**src/rtl/ctrl_seq.sv**
```systemverilog
// Control sequencer for the 8-bit CPU: T1-T6 ring, opcode decode and Moore control strobes.
// Optional CTRL_SEQ_SINGLE_STEP_EN adds a step input that gates every state transition.
module ctrl_seq (
  input  logic       clk,
  input  logic       rst,
`ifdef CTRL_SEQ_SINGLE_STEP_EN
  input  logic       step,
`endif
  input  logic [3:0] ir_op_4,
  output logic       pc_out,
  output logic       pc_inc,
  output logic       mar_in,
  output logic       ram_out,
  output logic       ir_in,
  output logic       ir_out,
  output logic       a_in,
  output logic       a_out,
  output logic       b_in,
  output logic       alu_sub,
  output logic       alu_out,
  output logic       out_in,
  output logic       halt,
  output logic       instr_done,
  output logic [7:0] icount_8
);

  localparam logic [2:0] StIdle = 3'd0;
  localparam logic [2:0] StT1   = 3'd1;
  localparam logic [2:0] StT2   = 3'd2;
  localparam logic [2:0] StT3   = 3'd3;
  localparam logic [2:0] StT4   = 3'd4;
  localparam logic [2:0] StT5   = 3'd5;
  localparam logic [2:0] StT6   = 3'd6;
  localparam logic [2:0] StHalt = 3'd7;

  localparam logic [3:0] OpLda = 4'b0000;
  localparam logic [3:0] OpAdd = 4'b0001;
  localparam logic [3:0] OpSub = 4'b0010;
  localparam logic [3:0] OpOut = 4'b1110;
  localparam logic [3:0] OpHlt = 4'b1111;

  logic [2:0] state_q, state_d;
  logic [7:0] icount_q, icount_d;
  logic       adv;

`ifdef CTRL_SEQ_SINGLE_STEP_EN
  assign adv = step;
`else
  assign adv = 1'b1;
`endif

  always_comb begin
    state_d  = state_q;
    icount_d = icount_q;
    if (adv) begin
      case (state_q)
        StIdle: state_d = StT1;
        StT1:   state_d = StT2;
        StT2:   state_d = StT3;
        StT3:   state_d = StT4;
        StT4:   state_d = (ir_op_4 == OpHlt) ? StHalt : StT5;
        StT5:   state_d = StT6;
        StT6: begin
          state_d  = StT1;
          icount_d = icount_q + 8'd1;
        end
        default: state_d = StHalt;
      endcase
    end
  end

  always_ff @(posedge clk or posedge rst) begin
    if (rst) begin
      state_q  <= StIdle;
      icount_q <= 8'd0;
    end else begin
      state_q  <= state_d;
      icount_q <= icount_d;
    end
  end

  assign icount_8 = icount_q;

  // Moore decode; execute states additionally look at the opcode held in the IR.
  always_comb begin
    pc_out     = 1'b0;
    pc_inc     = 1'b0;
    mar_in     = 1'b0;
    ram_out    = 1'b0;
    ir_in      = 1'b0;
    ir_out     = 1'b0;
    a_in       = 1'b0;
    a_out      = 1'b0;
    b_in       = 1'b0;
    alu_sub    = 1'b0;
    alu_out    = 1'b0;
    out_in     = 1'b0;
    halt       = 1'b0;
    instr_done = 1'b0;
    case (state_q)
      StT1: begin
        pc_out = 1'b1;
        mar_in = 1'b1;
      end
      StT2: pc_inc = 1'b1;
      StT3: begin
        ram_out = 1'b1;
        ir_in   = 1'b1;
      end
      StT4: begin
        if (ir_op_4 == OpLda || ir_op_4 == OpAdd || ir_op_4 == OpSub) begin
          ir_out = 1'b1;
          mar_in = 1'b1;
        end else if (ir_op_4 == OpOut) begin
          a_out  = 1'b1;
          out_in = 1'b1;
        end
      end
      StT5: begin
        if (ir_op_4 == OpLda) begin
          ram_out = 1'b1;
          a_in    = 1'b1;
        end else if (ir_op_4 == OpAdd || ir_op_4 == OpSub) begin
          ram_out = 1'b1;
          b_in    = 1'b1;
        end
      end
      StT6: begin
        instr_done = 1'b1;
        if (ir_op_4 == OpAdd || ir_op_4 == OpSub) begin
          alu_out = 1'b1;
          a_in    = 1'b1;
          alu_sub = (ir_op_4 == OpSub);
        end
      end
      StHalt: halt = 1'b1;
      default: ;
    endcase
  end

endmodule

```
**config.mk**
```make
export PLATFORM = asap7
export DESIGN_NAME = ctrl_seq
export DESIGN_NICKNAME = d
export VERILOG_FILES = /design/src/rtl/ctrl_seq.sv
export SDC_FILE = /design/constraint.sdc
export NUM_CORES = 1
export LEC_CHECK = 0
export CORE_AREA = 1 1 5.5 5.7
export CORNER = TC
export DETAILED_ROUTE_END_ITERATION = 7
export DIE_AREA = 0 0 6.5 6.7
export DONT_BUFFER_PORTS = 1
export PLACE_DENSITY = 0.71
export SKIP_CTS_REPAIR_TIMING = 1
export SLEW_MARGIN = 30
export SYNTH_ARGS = -nofsm -noshare
export SYNTH_HDL_FRONTEND = slang
export SYNTH_SLANG_ARGS = --single-unit
```
**constraint.sdc**
```tcl
# times in ps, capacitances in fF
create_clock -name clk -period 230 [get_ports clk]
set_input_delay 23 -clock clk [delete_from_list [all_inputs] [get_ports clk]]
set_output_delay 23 -clock clk [all_outputs]
set_load 1 [all_outputs]
```
==> results of run 1 <==
metal layers:
layer | vias up | global-route usage (%)
M3 | 55 | 11.33
M4 | 16 | 2.527
M1 | 285 | -
M5 | 0 | 3.590
M7 | - | 0
M2 | 407 | 10.48
M6 | 0 | 0
state kept, by name, summed over array words and instances (netlist names):
| signal | flops |
|---|---|
| state_q | 3 |
| icount_8 | 8 |
worst max-delay path: stages (launching register included):
cell	delay, ps
DFFASRHQNx1	66
BUFx6f	28
INVx3	11
AND5x1	43
AND3x1	33
final timing paths:
path	from	endpoint	slack, ps	depth (start not counted)
max	state_q[2]	out_in	-15	4
min	rst	icount_8[6]	-0.3	2
max reg2reg	state_q[2]	state_q[1]	21	5
min reg2reg	icount_8[7]	icount_8[7]	68	2
max in group asynchronous	rst	state_q[2]	208	2
min in group clk	ir_op_4[1]	state_q[1]	6	2
Yosys cell counts (all sizes together):
master     count  area (sq um)
AND2           1       0.08748
AND3           3        0.2624
AND4           2        0.2041
AND5           1        0.1166
AO21           1       0.08748
AO32           1        0.1166
AOI21          1        0.1166
AOI211         1        0.1750
BUF            6        0.4520
DFFASRHQN     11         4.170
INV           15        0.6707
NAND2          3        0.2624
NOR2           4        0.3499
OA21           1        0.1021
OAI21          1        0.1166
OR2            3        0.2624
OR3            6        0.5249
OR4            5        0.5249
OR5            4        0.4666
TIEHI          1       0.04374
XNOR2          9         1.502
layout make-up:
type	count	area share [%]
multi-input cells	47	41.45
flip-flops and latches	11	32.39
well taps	34	7.701
repair buffers	10	6.908
inverters	15	5.549
tie cells	11	3.737
clock buffers	4	2.265
through the flow:
step	total power, W	area (sq um)	hold WS, ps	TNS [ps]
after global routing	0.0003174	12.87	0.3644	-120.9
after detailed placement	0.0002488	12.03	30.68	0
final	0.0003037	12.87	-0.2607	-69.57
after floorplan	0.0002277	11.05	24.60	0
after global placement	0.0002475	12.03	29.65	0
after CTS	0.0002851	12.32	-16.82	-103.5
where the power goes:
group	internal [W]	switching (W)	total [W]
logic	0.0000810	0.0000889	0.000170
clock network	0.0000176	0.0000185	0.0000361
registers	0.0000786	0.0000191	0.0000976
kinds of logic after synthesis:
group | Yosys count | share of synthesized area [%]
AOI/OAI and AO/OA | 6 | 6.731
xor gates and xnor gates | 9 | 14.15
buffers and inverters | 21 | 10.58
DFF | 11 | 39.29
other | 1 | 0.4121
and+or+nand+nor | 32 | 28.85
==> out/results.tsv, run 1 <==
stage	metric	value	unit
placement	dp.cells	123	
clock_tree	htree_num_levels	1	
timing	rsz0062_at_grt	true	
clock_tree	clk_latency	40	ps
worst_setup_path	path_class	reg -> out	
finish	final_util	63.34	%
clock_tree	cts_made_buffers	3	
global_routing	grt_use_total	5.648	%
yosys	syn_area_per_cell	0.1327	sq um
routing	first_iter_violations	9	
worst_setup_path	end_kind	output pin	
routing	wl	186	um
clock_tree	root_buffer	BUFx2	
routing	viasPerCell	5.780	
yosys	synth.cell_area	10.61	sq um
timing	final-setup-viol-count	7	
global_routing	grt_overflow_total	0	
finish	area_delta_synth_final	21.29	%
global_routing	grt_pass1_vias	734	
yosys	ys_ff_latch	11	
routing	dr.pass1.iters	2	
finish	final_common_cell	INVx1	
pwr	ir_drop	6.841	mV
floorplanning	dieArea	43.55	sq um
timing	slew_headroom	71.05	%
finish	layout-drive-gt1-share	29.59	%
placement	place_congestion	0.5266	
timing	hold_viol_final	3	
worst_setup_path	cp_max_fo	10	
finish	fillers	122	
clock_tree	cts_tree	done	
pwr	p_leak	8.275	nW
finish	final_cells	132	
worst_setup_path	cp.required	207	ps
outcome	status	finished, violations left	
timing	fin_skew	2.705	ps
routing	wl_per_cell	1.409	um
timing	finalWorstSetupSlack	-15.37	ps
floorplanning	die_h	6.700	um
global_routing	grt_pass1_wl	310	um
floorplanning	die_x	6.500	um
clock_tree	path_clk_slew	21	ps
finish	layout.cells.most_common_list	INVx1, DFFASRHQNx1, TIEHIx1	
floorplanning	core_region_area	20.32	sq um
finish	n_antenna_cell	0	
job	maxCapViolations	0	
timing	min_period	245.4	ps
routing	wl_m4	22	um
routing	route.detailed.drc	0	
global_routing	grt_max_degree	12	
clock_tree	cts.path.max_buffers	2	
yosys	ys_types	25	
finish	seqCellArea	4.170	sq um
floorplanning	start_util	52.22	%
timing	slew_viol_final	0	
timing	timing.hold.ws	-0.2607	ps
placement	hpwl	146.6	um
routing	via_count	763	
finish	nNetsFinal	105	
routing	wl_m2	59	um
floorplanning	num_rows	17	
pwr	power_density	23590	mW/mm^2
timing	tightestPinTransition	92.63	ps
timing	max_freq	4.075	GHz
timing	fin_crit_sh	106.7	%
routing	highest_layer	M5	
floorplanning	ios	28	
worst_setup_path	arrival	222	ps
routing	route.m3.wl	90	um
placement	place.port_buffers	0	
routing	final_antenna_net_count	0	
clock_tree	numClockSinks	11	
finish	multiInputGateArea	5.336	sq um
worst_hold_path	hold_path_class	in -> async	
placement	preCtsSetupSlack	26.06	ps
worst_setup_path	worstSetupStartpointType	register	
yosys	syn_inst	80	
yosys	ys_seq_area_share	39.29	%
yosys	ys_warn_count	1	
outcome	violations	hold timing, setup timing	
Note: power is estimated with default switching activity, not from simulation.
==> inputs of run 2 (changes only) <==
BUFFER_PORTS_ARGS = -buffer_cell BUFx4_ASAP7_75t_R   (was not set)
CORE_AREA = 1 1 5.8 6   (was 1 1 5.5 5.7)
DIE_AREA = 0 0 6.8 7   (was 0 0 6.5 6.7)
DONT_BUFFER_PORTS = not set   (was 1)
PLACE_DENSITY = 0.76   (was 0.71)
==> out/results.tsv, run 2 (same netlist as run 1, synthesis figures left out) <==
stage	metric	value	unit
clock_tree	cts.path.max_buffers	2	
outcome	status	finished, violations left	
clock_tree	path_clk_slew	21	ps
global_routing	grt_overflow_total	0	
pwr	ir_drop	9.094	mV
routing	wl_per_cell	1.394	um
timing	max_freq	3.737	GHz
timing	finalWorstSetupSlack	-37.62	ps
worst_hold_path	hold_path_class	in -> async	
clock_tree	htree_num_levels	1	
worst_setup_path	cp.required	207	ps
floorplanning	start_util	45.96	%
placement	place.port_buffers	27	
worst_setup_path	cp_max_fo	7	
global_routing	grt_pass1_wl	375	um
placement	preCtsSetupSlack	-1.795	ps
routing	dr.pass1.iters	3	
timing	min_period	267.6	ps
routing	wl_m4	25	um
floorplanning	ios	28	
clock_tree	clk_latency	40	ps
finish	layout.cells.most_common_list	BUFx4, INVx1, DFFASRHQNx1, TIEHIx1, BUFx3	
pwr	power	0.0003893	W
timing	slew_viol_final	0	
timing	tightestPinTransition	90.94	ps
worst_setup_path	end_kind	output pin	
routing	wl_m2	78	um
global_routing	grt_use_total	6.329	%
pwr	power_density	23520	mW/mm^2
finish	nNetsFinal	136	
clock_tree	cts_made_buffers	3	
routing	wl	230	um
finish	final_area	16.55	sq um
routing	first_iter_violations	26	
placement	dpl_cell_area	14.90	sq um
clock_tree	cts_tree	done	
routing	via_count	860	
timing	slew_headroom	71.58	%
routing	viasPerCell	5.212	
finish	n_antenna_cell	0	
finish	largest_register_ffs	8	
job	maxCapViolations	0	
finish	layout-drive-gt1-share	45.74	%
floorplanning	core_region_area	23.09	sq um
timing	fin_crit_sh	116.4	%
routing	route.detailed.drc	0	
global_routing	grt_pass1_vias	810	
routing	final_antenna_net_count	0	
timing	fin_skew	2.619	ps
clock_tree	root_buffer	BUFx2	
worst_setup_path	worstSetupStartpointType	register	
floorplanning	dieArea	47.60	sq um
worst_setup_path	crit_start	state_q[2]	
worst_setup_path	timing.rr.start	state_q[2]	
finish	final_common_cell	BUFx4	
outcome	violations	setup timing	
clock_tree	numClockSinks	11	
routing	route.m3.wl	117	um
placement	dp.cells	152	
worst_setup_path	arrival	245	ps
floorplanning	die_x	6.800	um
timing	final-setup-viol-count	13	
floorplanning	die_h	7	um
floorplanning	num_rows	18	
finish	final_cells	165	
placement	place_congestion	0.5061	
finish	area_delta_synth_final	55.91	%
timing	hold_viol_final	0	
placement	hpwl	174.8	um
pwr	p_leak	14.47	nW
worst_setup_path	path_class	reg -> out	
timing	rsz0062_at_grt	true	
global_routing	grt_max_degree	15	
==> run 2: cell type report <==
class                   count  area, sq um
clock buffers               4       0.2916
inverters                  15       0.6707
fillers                   119        6.546
tie cells                  11       0.4811
repair buffers             41        4.374
multi-input cells          47        5.511
well taps                  36        1.050
flip-flops and latches     11        4.170
==> run 2: per-stage QoR <==
step                      util, %  hold WS, ps  TNS (ps)
after floorplan                 -        24.60         0
after global placement      64.52        54.21         0
after detailed placement    64.52        54.53    -3.569
after CTS                   65.78        7.509    -335.7
after global routing        71.65        9.193    -392.2
final                       71.65        7.053    -283.0
==> run 2: worst max-delay path, cell delays in order (launching register included) <==
cell	delay, ps
DFFASRHQNx1	85
OR3x1	44
OR3x1	38
OAI21x1	17
BUFx4f	19
==> run 2: worst paths after layout <==
check                                   end  slack (ps)  cells past startpoint
worst max-delay path                ram_out         -38                      4
max in group asynchronous       icount_8[5]         201                      2
worst max register to register  icount_8[6]           9                      3
min in group clk                 state_q[1]          18                      2
worst min-delay path            icount_8[4]           7                      2
worst min register to register  icount_8[7]          65                      2
==> run 2: per-layer routing <==
layer / GRT usage (%) / share of wire [%] / vias up
M1: - / - / 347
M2: 12.64 / 34 / 450
M3: 11.50 / 51 / 49
M4: 3.340 / 11 / 14
M5: 3.989 / 3.9 / 0
M6: 0 / 0 / 0
M7: 0 / 0 / -
==> run 2: where the power goes <==
| part | internal, W | total (W) | switching [W] |
|---|---|---|---|
| Clock | 0.0000176 | 0.0000362 | 0.0000186 |
| Combinational | 0.000147 | 0.000253 | 0.000106 |
| Sequential | 0.0000786 | 0.000100 | 0.0000218 |
| Total | 0.000243 | 0.000389 | 0.000146 |
==> inputs of run 3 (changes only) <==
PLACE_DENSITY = not set   (was 0.76)
PLACE_DENSITY_LB_ADDON = 0.3   (was not set)
==> out/results.tsv, run 3 (same netlist as run 1, synthesis figures left out) <==
stage	metric	value	unit
placement	place_congestion	0.5208	
clock_tree	cts.path.max_buffers	2	
routing	final_antenna_net_count	0	
global_routing	use_m3	11.24	%
global_routing	grt_overflow_total	0	
routing	wl	258	um
timing	slew_viol_final	0	
floorplanning	start_util	45.96	%
clock_tree	path_clk_slew	21	ps
timing	min_period	267.6	ps
finish	layout-drive-gt1-share	49.62	%
finish	area_delta_synth_final	62.64	%
finish	n_antenna_cell	0	
timing	fin_skew	2.934	ps
outcome	status	finished, violations left	
worst_setup_path	timing.rr.start	state_q[2]	
floorplanning	die_x	6.800	um
timing	fin_crit_sh	116.3	%
routing	wl_per_cell	1.527	um
routing	dr.pass1.iters	2	
pwr	power_density	24100	mW/mm^2
routing	first_iter_violations	5	
placement	preCtsSetupSlack	1.987	ps
routing	route.m3.wl	133	um
finish	layout.cells.most_common_list	BUFx4, BUFx3, INVx1	
worst_setup_path	cp_cell_sequence	OR3x1 -> OR3x1 -> OAI21x1 -> BUFx4f	
global_routing	grt_use_total	6.063	%
timing	tightestPinTransition	90.05	ps
worst_setup_path	r2r-end	icount_8[3]	
timing	slew_headroom	71.86	%
worst_setup_path	crit_path_top_delay_cell	DFFASRHQNx1	
routing	wl_m2	82	um
timing	finalWorstSetupSlack	-37.58	ps
worst_setup_path	cpMostUsedCell	OR3x1	
worst_setup_path	cp.required	207	ps
floorplanning	dieArea	47.60	sq um
worst_setup_path	rr_worst_depth	5	
finish	nNetsFinal	140	
finish	largest_register_ffs	8	
clock_tree	cts_made_buffers	3	
finish	final_common_cell	BUFx4	
routing	route.detailed.drc	0	
worst_setup_path	path_buf_inv	1	
global_routing	grt.busiest_layer	M2	
job	maxCapViolations	0	
timing	hold_viol_final	0	
worst_setup_path	max_stage_delay	86	ps
worst_setup_path	cp_top_family	flip-flops	
floorplanning	num_rows	18	
routing	via_count	915	
worst_setup_path	path_class	reg -> out	
timing	max_freq	3.737	GHz
global_routing	grt_max_degree	12	
finish	fillers	103	
global_routing	grtUsagem4	3.061	%
routing	viasPerCell	5.414	
clock_tree	clk_latency	40	ps
worst_setup_path	end_kind	output pin	
floorplanning	die_h	7	um
timing	final-setup-viol-count	14	
global_routing	grt_pass1_wl	357	um
pwr	ir_drop	9.729	mV
routing	wl_m4	30	um
clock_tree	htree_num_levels	1	
floorplanning	core_region_area	23.09	sq um
floorplanning	ios	28	
clock_tree	numClockSinks	11	
clock_tree	cts_tree	done	
outcome	violations	setup timing	
worst_setup_path	arrival	245	ps
clock_tree	root_buffer	BUFx2	
finish	final_util	74.75	%
placement	hpwl	174.6	um
global_routing	m2_usage	11.71	%
placement	place.port_buffers	27	
pwr	p_leak	15.56	nW
timing	rsz0062_at_grt	true	
global_routing	grt_pass1_vias	804	
worst_setup_path	reg2reg_slack	-0.8	ps
worst_setup_path	worstSetupStartpointType	register	
worst_setup_path	cp_max_fo	7	
worst_hold_path	hold_path_class	in -> async	
run 3: cell types whose count changed in the layout (fill, tap and decap cells not counted), moves of 2 or more:
cell and change:
AND3x4 +2, AND3x1 -2, BUFx6f +2, BUFx3 +3
run 3: per-layer routing:
layer  vias up  share of wire [%]
M7           -                  0
M6           0                  0
M5           0                4.7
M4          17                 12
M3          68                 52
M2         479                 32
M1         351                  -
run 3: worst max-delay path by stage:
stage / start / endpoint / slack (ps) / depth (start not counted)
floorplan: state_q[1] / out_in / 9 / 4
global placement: state_q[2] / icount_8[6] / 7 / 3
detailed placement: state_q[2] / icount_8[6] / 2 / 3
CTS: state_q[2] / a_out / -44 / 4
global route: state_q[2] / ram_out / -43 / 4
finish: state_q[2] / ram_out / -38 / 4
run 3: where the power goes:
part           internal, W  leakage (nW)  switching, W
Sequential       0.0000786          1.82     0.0000227
Clock            0.0000176         0.273     0.0000187
Combinational     0.000163          13.5      0.000116
Total             0.000259          15.6      0.000157
run 3: cell type report:
type | instances | area, sq um | share of cell area (%)
well taps | 36 | 1.050 | 6.081
tie cells | 11 | 0.4811 | 2.787
flip-flops and latches | 11 | 4.170 | 24.16
multi-input cells | 47 | 5.745 | 33.28
clock buffers | 4 | 0.2916 | 1.689
inverters | 15 | 0.6998 | 4.054
repair buffers | 45 | 4.826 | 27.96
run 3: per-stage QoR:
stage	area [sq um]	setup TNS (ps)	hold slack [ps]	total power (W)	std cells
2_1_floorplan	11.05	0	24.60	0.0002277	90
6_report	17.26	-272.6	6.362	0.0004161	169
3_3_place_gp	14.93	0	54.17	0.0003030	153
3_5_place_dp	14.93	0	54.70	0.0003038	153
4_1_cts	15.22	-364.6	8.036	0.0003396	157
5_1_grt	17.26	-354.9	6.901	0.0004285	169
